This run uses the ASAP7 PDK with modified .lib files. The gates' delay, capacitance and power values were changed, so the results differ from those of the original ASAP7. The other PDK files (.lef, .gds, wire RC) are unchanged.

$ cat src/rtl/axi_read_arbiter.sv
// Shares one AXI4 read port (AR + R) between the instruction and data caches.
// Round-robin grant held from the AR handshake through the RLAST beat; one burst outstanding.
module axi_read_arbiter #(
  parameter int unsigned ADDR_WIDTH = 64,
  parameter int unsigned DATA_WIDTH = 64
) (
  input  logic                  clock,
  input  logic                  reset,
  input  logic                  ic_arvalid,
  input  logic [ADDR_WIDTH-1:0] ic_araddr,
  input  logic [7:0]            ic_arlen,
  input  logic [2:0]            ic_arsize,
  input  logic [1:0]            ic_arburst,
  output logic                  ic_arready,
  output logic                  ic_rvalid,
  input  logic                  ic_rready,
  output logic [DATA_WIDTH-1:0] ic_rdata,
  output logic                  ic_rlast,
  input  logic                  dc_arvalid,
  input  logic [ADDR_WIDTH-1:0] dc_araddr,
  input  logic [7:0]            dc_arlen,
  input  logic [2:0]            dc_arsize,
  input  logic [1:0]            dc_arburst,
  output logic                  dc_arready,
  output logic                  dc_rvalid,
  input  logic                  dc_rready,
  output logic [DATA_WIDTH-1:0] dc_rdata,
  output logic                  dc_rlast,
  output logic                  m_axi_arvalid,
  output logic [ADDR_WIDTH-1:0] m_axi_araddr,
  output logic [7:0]            m_axi_arlen,
  output logic [2:0]            m_axi_arsize,
  output logic [1:0]            m_axi_arburst,
  input  logic                  m_axi_arready,
  input  logic                  m_axi_rvalid,
  output logic                  m_axi_rready,
  input  logic [DATA_WIDTH-1:0] m_axi_rdata,
  input  logic                  m_axi_rlast,
  output logic                  grant_dc,
  output logic                  busy,
  output logic                  burst_error
);

  typedef enum logic [1:0] {IDLE, ADDR, DATA} state_t;

  state_t     state;
  logic       last_grant_dc;
  logic [7:0] beat_cnt;

  logic       own_arvalid;
  logic [7:0] own_arlen;
  logic       own_rready;
  logic       beat;

  assign own_arvalid = grant_dc ? dc_arvalid : ic_arvalid;
  assign own_arlen   = grant_dc ? dc_arlen   : ic_arlen;
  assign own_rready  = grant_dc ? dc_rready  : ic_rready;
  assign beat        = m_axi_rvalid && m_axi_rready;

  // Arbitration, burst tracking and beat-count checking
  always_ff @(posedge clock) begin
    if (!reset) begin
      state         <= IDLE;
      grant_dc      <= 1'b0;
      last_grant_dc <= 1'b1;
      beat_cnt      <= 8'd0;
      burst_error   <= 1'b0;
    end else begin
      case (state)
        IDLE: begin
          if (ic_arvalid || dc_arvalid) begin
            grant_dc <= (ic_arvalid && dc_arvalid) ? !last_grant_dc : dc_arvalid;
            state    <= ADDR;
          end
        end
        ADDR: begin
          if (!own_arvalid) begin
            state <= IDLE;
          end else if (m_axi_arready) begin
            beat_cnt <= own_arlen;
            state    <= DATA;
          end
        end
        DATA: begin
          if (beat) begin
            if (m_axi_rlast) begin
              state         <= IDLE;
              last_grant_dc <= grant_dc;
              if (beat_cnt != 8'd0) burst_error <= 1'b1;
            end else if (beat_cnt == 8'd0) begin
              burst_error <= 1'b1;
            end else begin
              beat_cnt <= beat_cnt - 8'd1;
            end
          end
        end
        default: state <= IDLE;
      endcase
    end
  end

  // Handshake steering toward the current owner
  always_comb begin
    m_axi_arvalid = 1'b0;
    m_axi_araddr  = '0;
    m_axi_arlen   = 8'd0;
    m_axi_arsize  = 3'd0;
    m_axi_arburst = 2'd0;
    m_axi_rready  = 1'b0;
    ic_arready    = 1'b0;
    dc_arready    = 1'b0;
    ic_rvalid     = 1'b0;
    dc_rvalid     = 1'b0;
    case (state)
      ADDR: begin
        m_axi_arvalid = own_arvalid;
        m_axi_araddr  = grant_dc ? dc_araddr  : ic_araddr;
        m_axi_arlen   = own_arlen;
        m_axi_arsize  = grant_dc ? dc_arsize  : ic_arsize;
        m_axi_arburst = grant_dc ? dc_arburst : ic_arburst;
        ic_arready    = !grant_dc && m_axi_arready;
        dc_arready    = grant_dc && m_axi_arready;
      end
      DATA: begin
        m_axi_rready = own_rready;
        ic_rvalid    = !grant_dc && m_axi_rvalid;
        dc_rvalid    = grant_dc && m_axi_rvalid;
      end
      default: ;
    endcase
  end

  assign busy     = (state != IDLE);
  assign ic_rdata = m_axi_rdata;
  assign dc_rdata = m_axi_rdata;
  assign ic_rlast = m_axi_rlast;
  assign dc_rlast = m_axi_rlast;

endmodule

$ cat config.mk
export PLATFORM = asap7
export DESIGN_NAME = axi_read_arbiter
export DESIGN_NICKNAME = d
export VERILOG_FILES = /design/src/rtl/axi_read_arbiter.sv
export SDC_FILE = /design/constraint.sdc
export NUM_CORES = 1
export LEC_CHECK = 0
export ABC_AREA = 1
export BUFFER_PORTS_ARGS = -buffer_cell BUFx2_ASAP7_75t_R
export CAP_MARGIN = 20
export CORE_AREA = 1 1 14.1 14.3
export CORNER = TC
export CTS_CLUSTER_DIAMETER = 8
export DETAILED_ROUTE_END_ITERATION = 7
export DIE_AREA = 0 0 15.1 15.3
export PLACE_DENSITY = 0.66
export SYNTH_ARGS = -nofsm -noshare
export SYNTH_HDL_FRONTEND = slang
export SYNTH_SLANG_ARGS = --single-unit
export TC_NLDM_LIB_FILES = /design/modified/asap7sc7p5t_AO_RVT_TT_nldm_211120.lib /design/modified/asap7sc7p5t_INVBUF_RVT_TT_nldm_220122.lib /design/modified/asap7sc7p5t_OA_RVT_TT_nldm_211120.lib /design/modified/asap7sc7p5t_SIMPLE_RVT_TT_nldm_211120.lib /design/modified/asap7sc7p5t_SEQ_RVT_TT_nldm_220123.lib
$ cat constraint.sdc
# times in ps, capacitances in fF
create_clock -name clock -period 650 [get_ports clock]
set_input_delay 97.5 -clock clock [delete_from_list [all_inputs] [get_ports clock]]
set_output_delay 97.5 -clock clock [all_outputs]
set_load 0.5 [all_outputs]
$ cat asap7_excerpts/config.mk
# Some lines of asap7/config.mk
# The design's config.mk overrides what is set with ?=.
export DONT_USE_CELLS          = *x1p*_ASAP7* *xp*_ASAP7*
export DONT_USE_CELLS          += SDF* ICG*
export IO_PLACER_H             ?= M4
export IO_PLACER_V             ?= M5
export MIN_ROUTING_LAYER       ?= M2
export MIN_CLK_ROUTING_LAYER   ?= M4
export MAX_ROUTING_LAYER       ?= M7
$ cat asap7_excerpts/tech.lef
# Some lines of asap7/lef/asap7_tech_1x_201209.lef
LAYER M2
  TYPE ROUTING ;
  DIRECTION HORIZONTAL ;
  WIDTH 0.018 ;
  PITCH 0.045 0.036 ;
END M2
LAYER M3
  TYPE ROUTING ;
  DIRECTION VERTICAL ;
  PITCH 0.036 ;
  WIDTH 0.018 ;
END M3
LAYER M4
  TYPE ROUTING ;
  DIRECTION HORIZONTAL ;
  PITCH 0.048 ;
  WIDTH 0.024 ;
END M4
LAYER M5
  TYPE ROUTING ;
  DIRECTION VERTICAL ;
  PITCH 0.048 ;
  WIDTH 0.024 ;
END M5
LAYER M6
  TYPE ROUTING ;
  DIRECTION HORIZONTAL ;
  PITCH 0.064 ;
  WIDTH 0.032 ;
END M6
LAYER M7
  TYPE ROUTING ;
  DIRECTION VERTICAL ;
  PITCH 0.064 ;
  WIDTH 0.032 ;
  TYPE ROUTING ;
  DIRECTION VERTICAL ;
END M7
# Some lines of asap7/lef/asap7sc7p5t_28_R_1x_220121a.lef
SITE asap7sc7p5t
  CLASS CORE ;
  SIZE 0.054 BY 0.270 ;
END asap7sc7p5t
$ cat asap7_excerpts/setRC.tcl
# Some lines of asap7/setRC.tcl
# Resistance in kohm and capacitance in fF, per um of wire. Final timing uses extracted values instead.
set_layer_rc -layer M2 -resistance 4.62311E-02 -capacitance 1.84542E-01
set_layer_rc -layer M3 -resistance 3.63251E-02 -capacitance 1.53955E-01
set_layer_rc -layer M4 -resistance 2.03083E-02 -capacitance 1.89434E-01
set_layer_rc -layer M5 -resistance 1.93005E-02 -capacitance 1.71593E-01
set_layer_rc -layer M6 -resistance 1.18619E-02 -capacitance 1.76146E-01
set_layer_rc -layer M7 -resistance 1.25311E-02 -capacitance 1.47030E-01
set_wire_rc -signal -resistance 3.23151E-02 -capacitance 1.73323E-01
set_wire_rc -clock -resistance 5.13971E-02 -capacitance 1.44549E-01
$ cat asap7_excerpts/modified/cells.lib
/* modified .lib (not the original values) */
/* An excerpt, not the whole library; the values are the modified ones that the flow read. It holds,
   for a selection of cell families, the type with the most total area after synthesis of the first
   run. It also covers part of the worst setup path after layout of the first run. Delay tables are
   given for some arcs of that path, cut to the rows and columns near its slews and loads. Where
   several tables fit an arc's edges, the slowest sets its delay; tables that set no delay on this
   path are left out. The other tables are samples, cut to their first index points. Units and
   nominal conditions, the same in each file, are given once. Other cells, attributes and tables are
   omitted. */
/* /design/modified/asap7sc7p5t_AO_RVT_TT_nldm_211120.lib (modified) */
library (asap7sc7p5t_AO_RVT_TT_nldm_211120) {
  delay_model : table_lookup;
  capacitive_load_unit (1,ff);
  leakage_power_unit : "1pW";
  time_unit : "1ps";
  voltage_unit : "1V";
  nom_voltage : 0.7;
  lu_table_template (delay_template_7x7_x1) {
    variable_1 : input_net_transition;
    variable_2 : total_output_net_capacitance;
  }
  cell (AOI21x1_ASAP7_75t_R) {
    area : 0.11664;
    leakage_power () {
      value : 168.855;
    }
    pin (Y) {
      direction : output;
      function : "(!A1 * !B) + (!A2 * !B)";
      timing () {
        related_pin : "A1";
        timing_sense : negative_unate;
        timing_type : combinational;
        cell_rise (delay_template_7x7_x1) {
          index_1 ("5, 10");
          index_2 ("0.36, 0.72");
          values ( \
            "13.4051, 15.912", \
            "15.4513, 17.9344" \
          );
        }
      }
    }
    pin (A1) {
      direction : input;
      capacitance : 1.16815;
    }
    pin (A2) {
      direction : input;
      capacitance : 1.01145;
    }
    pin (B) {
      direction : input;
      capacitance : 1.19109;
    }
  }
}
/* /design/modified/asap7sc7p5t_INVBUF_RVT_TT_nldm_220122.lib (modified) */
library (asap7sc7p5t_INVBUF_RVT_TT_nldm_211120) {
  lu_table_template (delay_template_7x7_x1) {
    variable_1 : input_net_transition;
    variable_2 : total_output_net_capacitance;
  }
  power_lut_template (power_template_7x7_x1) {
    variable_1 : input_transition_time;
    variable_2 : total_output_net_capacitance;
  }
  cell (BUFx2_ASAP7_75t_R) {
    area : 0.0729;
    leakage_power () {
      value : 115.962;
    }
    pin (Y) {
      direction : output;
      function : "A";
      timing () {
        related_pin : "A";
        timing_sense : positive_unate;
        timing_type : combinational;
        cell_fall (delay_template_7x7_x1) {
          index_1 ("10, 20");
          index_2 ("1.44, 2.88");
          values ( \
            "35.6731, 41.1077", \
            "42.1867, 47.4698" \
          );
        }
      }
      internal_power () {
        related_pin : "A";
        rise_power (power_template_7x7_x1) {
          index_1 ("5, 10, 20");
          index_2 ("1.44, 2.88");
          values ( \
            "0.15989, 0.167536", \
            "0.156536, 0.163547", \
            "0.149556, 0.154032" \
          );
        }
      }
    }
    pin (A) {
      direction : input;
      capacitance : 0.550307;
    }
  }
  cell (BUFx5_ASAP7_75t_R) {
    area : 0.11664;
    pin (Y) {
      direction : output;
      function : "A";
      timing () {
        related_pin : "A";
        timing_sense : positive_unate;
        timing_type : combinational;
        cell_fall (delay_template_7x7_x1) {
          index_1 ("10, 20, 40");
          index_2 ("23.04, 46.08");
          values ( \
            "70.7304, 98.0683", \
            "77.3306, 104.692", \
            "89.7464, 116.92" \
          );
        }
      }
    }
    pin (A) {
      direction : input;
      capacitance : 0.648691;
    }
  }
  cell (INVx1_ASAP7_75t_R) {
    area : 0.04374;
    leakage_power () {
      value : 48.6009;
    }
    pin (Y) {
      direction : output;
      function : "!A";
    }
    pin (A) {
      direction : input;
      capacitance : 0.663323;
    }
  }
  cell (INVx3_ASAP7_75t_R) {
    area : 0.0729;
    pin (Y) {
      direction : output;
      function : "!A";
      timing () {
        related_pin : "A";
        timing_sense : negative_unate;
        timing_type : combinational;
        cell_fall (delay_template_7x7_x1) {
          index_1 ("40, 80, 160");
          index_2 ("1.44, 2.88, 5.76");
          values ( \
            "20.9311, 27.8824, 38.381", \
            "27.0288, 36.7196, 51.3233", \
            "34.6621, 47.8616, 68.031" \
          );
        }
      }
    }
    pin (A) {
      direction : input;
      capacitance : 1.89054;
    }
  }
}
/* /design/modified/asap7sc7p5t_OA_RVT_TT_nldm_211120.lib (modified) */
library (asap7sc7p5t_OA_RVT_TT_nldm_211120) {
  lu_table_template (delay_template_7x7_x1) {
    variable_1 : input_net_transition;
    variable_2 : total_output_net_capacitance;
  }
  power_lut_template (power_template_7x7_x1) {
    variable_1 : input_transition_time;
    variable_2 : total_output_net_capacitance;
  }
  cell (OA21x2_ASAP7_75t_R) {
    area : 0.10206;
    leakage_power () {
      value : 177.822;
    }
    pin (Y) {
      direction : output;
      function : "(A1 * B) + (A2 * B)";
      timing () {
        related_pin : "B";
        timing_sense : positive_unate;
        timing_type : combinational;
        when : "(A1 * !A2)";
        cell_fall (delay_template_7x7_x1) {
          index_1 ("10, 20, 40, 80, 160");
          index_2 ("1.44, 2.88");
          values ( \
            "21.1424, 24.5153", \
            "25.2075, 28.5804", \
            "32.0858, 35.587", \
            "41.5715, 45.3396", \
            "54.4505, 58.6673" \
          );
        }
      }
      internal_power () {
        related_pin : "B";
        when : "(!A1 * A2)";
        rise_power (power_template_7x7_x1) {
          index_1 ("5, 10, 20");
          index_2 ("1.44, 2.88");
          values ( \
            "0.13044, 0.136744", \
            "0.127659, 0.133773", \
            "0.124517, 0.127347" \
          );
        }
      }
    }
    pin (A1) {
      direction : input;
      capacitance : 0.521403;
    }
    pin (A2) {
      direction : input;
      capacitance : 0.549798;
    }
    pin (B) {
      direction : input;
      capacitance : 0.538295;
    }
  }
}
/* /design/modified/asap7sc7p5t_SIMPLE_RVT_TT_nldm_211120.lib (modified) */
library (asap7sc7p5t_SIMPLE_RVT_TT_nldm_211120) {
  lu_table_template (delay_template_7x7_x1) {
    variable_1 : input_net_transition;
    variable_2 : total_output_net_capacitance;
  }
  cell (AND2x2_ASAP7_75t_R) {
    area : 0.08748;
    leakage_power () {
      value : 131.812;
    }
    pin (Y) {
      direction : output;
      function : "(A * B)";
      timing () {
        related_pin : "A";
        timing_sense : positive_unate;
        timing_type : combinational;
        cell_rise (delay_template_7x7_x1) {
          index_1 ("5, 10");
          index_2 ("1.44, 2.88");
          values ( \
            "28.0589, 33.2329", \
            "29.8079, 34.9664" \
          );
        }
      }
    }
    pin (A) {
      direction : input;
      capacitance : 0.526825;
    }
    pin (B) {
      direction : input;
      capacitance : 0.573691;
    }
  }
  cell (NAND2x1_ASAP7_75t_R) {
    area : 0.08748;
    leakage_power () {
      value : 117.694;
    }
    pin (Y) {
      direction : output;
      function : "(!A) + (!B)";
    }
    pin (A) {
      direction : input;
      capacitance : 1.02979;
    }
    pin (B) {
      direction : input;
      capacitance : 1.02994;
    }
  }
  cell (NAND2x2_ASAP7_75t_R) {
    area : 0.1458;
    pin (Y) {
      direction : output;
      function : "(!A) + (!B)";
      timing () {
        related_pin : "A";
        timing_sense : negative_unate;
        timing_type : combinational;
        cell_rise (delay_template_7x7_x1) {
          index_1 ("20, 40, 80");
          index_2 ("1.44, 2.88");
          values ( \
            "25.5031, 30.4647", \
            "34.5404, 41.2119", \
            "47.1119, 56.5305" \
          );
        }
      }
    }
    pin (A) {
      direction : input;
      capacitance : 1.99893;
    }
    pin (B) {
      direction : input;
      capacitance : 2.1211;
    }
  }
  cell (NOR2x1_ASAP7_75t_R) {
    area : 0.08748;
    leakage_power () {
      value : 75.4978;
    }
    pin (Y) {
      direction : output;
      function : "(!A * !B)";
      timing () {
        related_pin : "A";
        timing_sense : negative_unate;
        timing_type : combinational;
        cell_rise (delay_template_7x7_x1) {
          index_1 ("5, 10, 20");
          index_2 ("0.72, 1.44, 2.88");
          values ( \
            "17.0929, 22.2601, 32.4394", \
            "19.8621, 25.07, 35.3023", \
            "24.2588, 30.0539, 40.3411" \
          );
        }
      }
    }
    pin (A) {
      direction : input;
      capacitance : 0.911238;
    }
    pin (B) {
      direction : input;
      capacitance : 0.925634;
    }
  }
  cell (OR3x1_ASAP7_75t_R) {
    area : 0.08748;
    leakage_power () {
      value : 72.1141;
    }
    pin (Y) {
      direction : output;
      function : "(A) + (B) + (C)";
      timing () {
        related_pin : "A";
        timing_sense : positive_unate;
        timing_type : combinational;
        cell_rise (delay_template_7x7_x1) {
          index_1 ("5, 10");
          index_2 ("0.72, 1.44, 2.88");
          values ( \
            "15.8326, 19.4743, 26.395", \
            "17.8267, 21.4615, 28.3932" \
          );
        }
      }
    }
    pin (A) {
      direction : input;
      capacitance : 0.727556;
    }
    pin (B) {
      direction : input;
      capacitance : 0.680266;
    }
    pin (C) {
      direction : input;
      capacitance : 0.680618;
    }
  }
}
/* /design/modified/asap7sc7p5t_SEQ_RVT_TT_nldm_220123.lib (modified) */
library (asap7sc7p5t_SEQ_RVT_TT_nldm_220123) {
  lu_table_template (delay_template_7x7) {
    variable_1 : input_net_transition;
    variable_2 : total_output_net_capacitance;
  }
  power_lut_template (passive_power_template_7x1) {
    variable_1 : input_transition_time;
  }
  cell (DFFHQNx1_ASAP7_75t_R) {
    area : 0.2916;
    leakage_power () {
      value : 317.037;
    }
    pin (QN) {
      direction : output;
      function : "IQN";
      timing () {
        related_pin : "CLK";
        timing_sense : non_unate;
        timing_type : rising_edge;
        cell_rise (delay_template_7x7) {
          index_1 ("20, 40");
          index_2 ("2.88, 5.76, 11.52");
          values ( \
            "83.4457, 100.612, 131.1", \
            "90.4229, 107.583, 138.089" \
          );
        }
      }
    }
    pin (CLK) {
      direction : input;
      capacitance : 0.531704;
      internal_power () {
        when : "(!D * !QN)";
        fall_power (passive_power_template_7x1) {
          index_1 ("5, 10");
          values ( \
            "0.286919, 0.285203" \
          );
        }
      }
    }
    pin (D) {
      direction : input;
      capacitance : 0.625881;
    }
    ff (IQN,IQNN) {
      clocked_on : "CLK";
      next_state : "!D";
    }
  }
}
Results with the modified .lib:
Cells and area after synthesis of the first run, for the excerpt's cell types
Instances and area
  OA21x2: count 149, area 15.207 µm²
  BUFx2: count 150, area 10.935 µm²
  DFFHQNx1: count 13, area 3.791 µm²
  AND2x2: count 15, area 1.312 µm²
  NOR2x1: count 15, area 1.312 µm²
  NAND2x1: count 12, area 1.050 µm²
  AOI21x1: count 8, area 0.933 µm²
  INVx1: count 18, area 0.787 µm²
  NAND2x2: count 4, area 0.583 µm²
  OR3x1: count 6, area 0.525 µm²
  INVx3: count 1, area 0.073 µm²
  other types (15): count 70, area 7.465 µm²
  total: count 461, area 43.973 µm²

Worst setup path after layout of the first run, arc by arc
With extracted wires. A load is pins plus wire; the timer also models wire resistance, so a delay can differ from the table's value at that load.
Launch
  path kind: register to output
  clock arrival at the launching flip-flop: 92.4 ps
Arc by arc
  DFFHQNx1: pins CLK to QN, transitions rise to rise, wire delay to the input 0.0 ps, input transition 33.8 ps, load 7.19 fF, arc delay 112.8 ps, arrival at the output 205.2 ps
  INVx3: pins A to Y, transitions rise to fall, wire delay to the input 0.4 ps, input transition 96.7 ps, load 2.78 fF, arc delay 38.2 ps, arrival at the output 243.8 ps
  NAND2x2: pins A to Y, transitions fall to rise, wire delay to the input 0.2 ps, input transition 46.2 ps, load 2.66 fF, arc delay 42.5 ps, arrival at the output 286.4 ps
  INVx3: pins A to Y, transitions rise to fall, wire delay to the input 0.2 ps, input transition 53.1 ps, load 1.73 fF, arc delay 24.5 ps, arrival at the output 311.1 ps
  BUFx5: pins A to Y, transitions fall to fall, wire delay to the input 0.1 ps, input transition 27.8 ps, load 29.97 fF, arc delay 82.2 ps, arrival at the output 393.3 ps
  OA21x2: pins B to Y, transitions fall to fall, wire delay to the input 16.6 ps, input transition 105.6 ps, load 0.65 fF, arc delay 43.5 ps, arrival at the output 453.4 ps
  OA21x2: pins B to Y, transitions fall to fall, wire delay to the input 0.0 ps, input transition 14.0 ps, load 0.64 fF, arc delay 20.9 ps, arrival at the output 474.3 ps
  BUFx2: pins A to Y, transitions fall to fall, wire delay to the input 0.1 ps, input transition 11.8 ps, load 1.17 fF, arc delay 35.8 ps, arrival at the output 510.2 ps
At the end point
  data arrival time: 510.4 ps
  required time: 552.5 ps
  setup slack: 42.1 ps

Results with the modified .lib:
==> results of run 1 <==
per-layer routing:
layer / vias to the layer above / part of all wire [%] / GRT usage, %
M1: 1613 / - / -
M2: 2053 / 33 / 15.7
M3: 325 / 36 / 12.3
M4: 236 / 15 / 4.41
M5: 122 / 12 / 4.33
M6: 12 / 4.4 / 3.41
M7: - / 0.062 / 0
power by group through the flow:
stage	registers [uW]	logic (uW)	clock network, uW
after CTS	19.8	131	18.2
after global routing	20.1	137	18.8
after floorplan	19.8	103	0
after global placement	20.3	130	0
after detailed placement	20.3	130	0
final	19.7	130	18.0
final timing paths:
kind,start,end,slack [ps],cells after the start
hold / removal,m_axi_rlast,burst_error,77,4
hold reg to reg,burst_error,burst_error,79,1
setup reg to reg,grant_dc,beat_cnt[4],119,9
setup / recovery,state[0],m_axi_araddr[63],42,7
metrics by stage:
step / power (uW) / hold WS [ps]
floorplan: 123 / 75.8
global placement: 150 / 78.9
detailed placement: 151 / 78.5
CTS: 169 / 77.9
global route: 176 / 79.8
finish: 167 / 77.0
cells in the mapped netlist, drive strengths merged:
| library cell | count |
|---|---|
| OR3 | 7 |
| INV | 23 |
| AOI21 | 8 |
| OR2 | 5 |
| AO22 | 1 |
| DFFHQN | 13 |
| BUF | 159 |
| OAI21 | 25 |
| OA21 | 149 |
| AND3 | 13 |
| NOR2 | 19 |
| NOR3 | 2 |
| NAND3 | 1 |
| NAND2 | 16 |
| OAI22 | 1 |
| AO21 | 4 |
| AND2 | 15 |
final cells by class:
type,instances,area (sq um)
flip-flops and latches,13,3.82
clock buffers,4,0.379
multi-input cells,266,27.2
well taps,96,2.80
repair buffers,255,18.8
fillers,897,115
inverters,23,1.31
worst reg2reg max path: cells and delay by family, from the launching register on:
| family | cells | stage delay [ps] |
|---|---|---|
| simple gates | 3 | 180 |
| buf+inv | 2 | 125 |
| compound gates | 4 | 118 |
| flops | 1 | 106 |
registers in the layout, summed over array words and instances (netlist names):
name           count
burst_error        1
beat_cnt           8
last_grant_dc      1
grant_dc           1
state              2
kinds of logic (layout without fill, tap and decap cells):
group	after synthesis	after routing	synth area share, %
simple gates	78	78	17.1
flops	13	13	8.62
buf+inv	182	282	29.5
compound gates	188	188	44.8
what timing repair did:
action	4_1_cts	5_1_grt
setup endpoints to repair	47	67
gates resized for setup	3	1
setup buffers	0	1
hold buffers	0	0
pin swaps	0	1
==> impl_metrics.yaml, run 1 <==
yosys:
  synth_nets: 688
  syn-instance-count: 461
  synth_top_cells_by_area: "OA21x2 (35%), BUFx2 (25%), DFFHQNx1 (8.6%), OAI21x1 (6.6%), AND2x2 (3.0%)"
  netlist.top_cell.by_area: "OA21x2"
  synth_top_area_share_pct: 34.6
  post_synth_cell_types: 26
  ys_seq_area_share_pct: 8.62
  ys_ff_latch: 13
  syn_area_per_cell_sq_um: 0.0954
  ys.warnings.count: 1
  post_synthesis_cell_area_sq_um: 44.0
clock_network:
  cts_inserted_buffers: 3
  root_buffer: "BUFx4"
  clkLatencyLatePin_ps: 93
  cts_sinks: 13
  cts_tree: "built"
  cts-root-to-sink-buffers: 2
  cts-htree-levels: 1
  clk_pin_slew_worst_paths_ps: 34
layout:
  mostFrequentLayoutCells: "BUFx2 (251), OA21x2 (149), OAI21x1 (25)"
  final_cell_area_sq_um: 54.4
  drive_above_1_share_pct: 79.1
  utilization_pct: 32.1
  area_added_between_synthesis_and_finish_pct: 23.6
  diodes: 0
  num-nets-final: 789
  layoutNonFillerInstCount: 657
  mostFrequentLayoutCell: "BUFx2"
routing:
  drt-m2-wl_um: 532
  m3_wirelength_um: 577
  route.detailed.drc: 0
  route.vias.total: 4361
  antenna_violating_nets_post_route: 0
  vias_per_cell: 6.64
  first_pass_iters: 3
  detailed_routed_wire_length_on_m4_um: 249
  wl_um: 1620
  initialDrtViolationCount: 76
  routedWlPerCell_um: 2.47
global_routing:
  grt_util_overall_pct: 7.79
  grt_pass1_wl_um: 2300
  pin_count_of_the_biggest_net_entering_global_routing: 84
  first_global_vias: 4066
  global_route.overflow_total: 0
critical_path:
  crit_slowest_cell: "DFFHQNx1"
  setup.worst_path.start_class: "register"
  setup.worst_path.end_class: "primary output"
  crit_fanout: 43
  worstPathRequired_ps: 553
  cp.buffers_inverters: 4
  critical_path_class: "register to primary output"
  cp_top_family: "buffers and inverters"
  critPathArrivalTime_ps: 510
  crit_chain: "INVx3, NAND2x2, INVx3, BUFx5, OA21x2, OA21x2, BUFx2"
  critical-path-max-stage-delay_ps: 113
floorplanning:
  die-width_um: 15.1
  rows: 48
  starting_density_of_the_core_pct: 26.0
  core-area_sq_um: 169
  die_y_um: 15.3
  die_area_sq_um: 231
  num_io_pins: 443
sta:
  grt_setup_unrepaired: "false"
  finalMaxSlewViolations: 0
  final_critical_path_setup_slack_ps: 42.1
  min_period_over_period_pct: 93.5
  maxSlewHeadroom_pct: 40.2
  final.setup.tns_ps: 0
  timing.fmax_mhz: 1650
  fin_worst_skew_ps: 3.57
  report.final.hold_viol_count: 0
  setup_viol_count_final: 0
  fin_crit_ps: 608
  worstMarginPinSlew_ps: 192
pwr:
  switching_share_pct: 47.7
  vdd.ir_drop.worst_v: 0.000749
  combPwrFrac_pct: 77.5
  power_switching_uw: 79.9
  power.static_leakage_uw: 0.0524
  clockPowerShare_pct: 10.7
  seqPwrFrac_pct: 11.8
  cellInternalPower_uw: 87.6
  power_density_nw_per_um2: 3080
placement:
  dpl_worst_slack_ps: 96.5
  dpl-instance-area_sq_um: 53.8
  detailedPlacementHpwl_um: 1340
  gp_routability_congestion: 0.564
  place.detailed.instances: 652
  port_buffers: 250
hold_path:
  worst_hold_path_type: "input pin to register"
run:
  cap_viol_max_count: 0
status:
  outcome: "finished clean"
Note: power is estimated with default switching activity, not from simulation.
==> run 2: changes to the inputs <==
--- a/config.mk
+++ b/config.mk
@@ -10,6 +10,7 @@
 export CAP_MARGIN = 20
 export CORE_AREA = 1 1 14.1 14.3
 export CORNER = TC
+export CTS_BUF_LIST = BUFx8_ASAP7_75t_R
 export CTS_CLUSTER_DIAMETER = 8
 export DETAILED_ROUTE_END_ITERATION = 7
 export DIE_AREA = 0 0 15.1 15.3
Results with the modified .lib:
==> impl_metrics.yaml, run 2 (synthesis gave the netlist of run 1 again) <==
status:
  outcome: "finished clean"
routing:
  route.vias.total: 4378
  initialDrtViolationCount: 75
  route.detailed.drc: 0
  routedWlPerCell_um: 2.47
  m3_wirelength_um: 578
  detailed_routed_wire_length_on_m4_um: 253
  first_pass_iters: 3
  wl_um: 1620
  antenna_violating_nets_post_route: 0
  vias_per_cell: 6.67
  drt-m2-wl_um: 525
clock_network:
  post-cts-setup-buffer-count: 0
  cts_inserted_buffers: 3
  cts_tree: "built"
  clk_pin_slew_worst_paths_ps: 23
  clkLatencyLatePin_ps: 81
  cts_hold_buf: 0
  post_cts_resize_count: 0
  root_buffer: "BUFx8"
  cts_sinks: 13
  cts-htree-levels: 1
  cts-root-to-sink-buffers: 2
critical_path:
  crit_fanout: 43
  worstPathRequired_ps: 553
  setup.worst_path.start_class: "register"
  critical_path_class: "register to primary output"
  setup.worst_path.end_class: "primary output"
  critPathArrivalTime_ps: 536
layout:
  final_cell_area_sq_um: 54.5
  diodes: 0
  drive_above_1_share_pct: 78.9
  mostFrequentLayoutCells: "BUFx2 (250), OA21x2 (149), OAI21x1 (25)"
  multi_input_logic_area_sq_um: 27.2
  largest_register: "beat_cnt"
  mostFrequentLayoutCell: "BUFx2"
  area_added_between_synthesis_and_finish_pct: 23.8
  layout_top_registers: "beat_cnt: 8 flops, state: 2 flops"
  layout.filler_cells: 892
  max_ffs_per_register: 8
  sequential_cell_area_sq_um: 3.82
  num-nets-final: 788
hold_path:
  worst_hold_path_type: "register to register"
sta:
  final.setup.tns_ps: 0
  fin_worst_skew_ps: 2.31
  worstMarginPinSlew_ps: 201
  maxSlewHeadroom_pct: 37.3
  timing.fmax_mhz: 1580
  report.final.hold_viol_count: 0
  min_period_over_period_pct: 97.4
  fin_crit_ps: 633
  setup_viol_count_final: 0
  finalMaxSlewViolations: 0
  grt_setup_unrepaired: "false"
floorplanning:
  die_area_sq_um: 231
  num_io_pins: 443
  core-area_sq_um: 169
  die-width_um: 15.1
  die_y_um: 15.3
  rows: 48
  starting_density_of_the_core_pct: 26.0
global_routing:
  pin_count_of_the_biggest_net_entering_global_routing: 84
  grt_pass1_wl_um: 2300
  grt_util_overall_pct: 7.81
  first_global_vias: 4068
  global_route.overflow_total: 0
placement:
  dpl-instance-area_sq_um: 53.8
  port_buffers: 250
  detailedPlacementHpwl_um: 1340
  gp_routability_congestion: 0.564
pwr:
  power.static_leakage_uw: 0.0525
  power_density_nw_per_um2: 3180
  vdd.ir_drop.worst_v: 0.000901
run:
  cap_viol_max_count: 0
-- run 2: layout make-up --
cell class | count | area share [%]
clock buffers | 3 | 0.964
clock inverters | 1 | 0.0803
multi-input cells | 266 | 50.0
inverters | 23 | 2.41
well taps | 96 | 5.14
repair buffers | 254 | 34.4
flip-flops and latches | 13 | 7.01
-- run 2: worst paths after layout --
path              cells past startpoint  slack, ps         from                to
hold / removal                        1         79  burst_error       burst_error
setup reg to reg                      9        117     grant_dc       beat_cnt[4]
setup / recovery                      7         17     state[0]  m_axi_araddr[63]
hold reg to reg                       1         79  burst_error       burst_error
-- run 2: worst max-delay path, cell delays in order (launching register included) --
cell and delay, ps:
DFFHQNx1 109, INVx3 40, NAND2x2 67, INVx3 32, BUFx5 91, OA21x2 43
OA21x2 21, BUFx2 36
-- run 2: report_power, final --
part | switching, uW | internal (uW) | leakage [uW]
Combinational | 66.2 | 63.1 | 0.0478
Clock | 9.54 | 14.5 | 0.000633
Sequential | 4.48 | 15.3 | 0.00415
-- run 2: per-layer routing --
layer	vias up	part of all wire, %	track usage, %
M1	1611	-	-
M2	2071	32	15.7
M5	122	12	4.33
M4	238	16	4.46
M3	324	36	12.4
M6	12	4.4	3.41
M7	-	0.062	0
-- run 2: per-stage QoR --
step / hold slack, ps / utilization [%] / power, uW / setup WS (ps) / instances
after floorplan: 75.8 / - / 123 / 144 / 461
after global placement: 78.9 / 31.8 / 150 / 101 / 652
after detailed placement: 78.5 / 31.8 / 151 / 96.5 / 652
after CTS: 79.5 / 32.1 / 175 / 4.07 / 656
after global routing: 80.8 / 32.2 / 182 / 1.41 / 656
final: 79.2 / 32.2 / 173 / 16.9 / 656
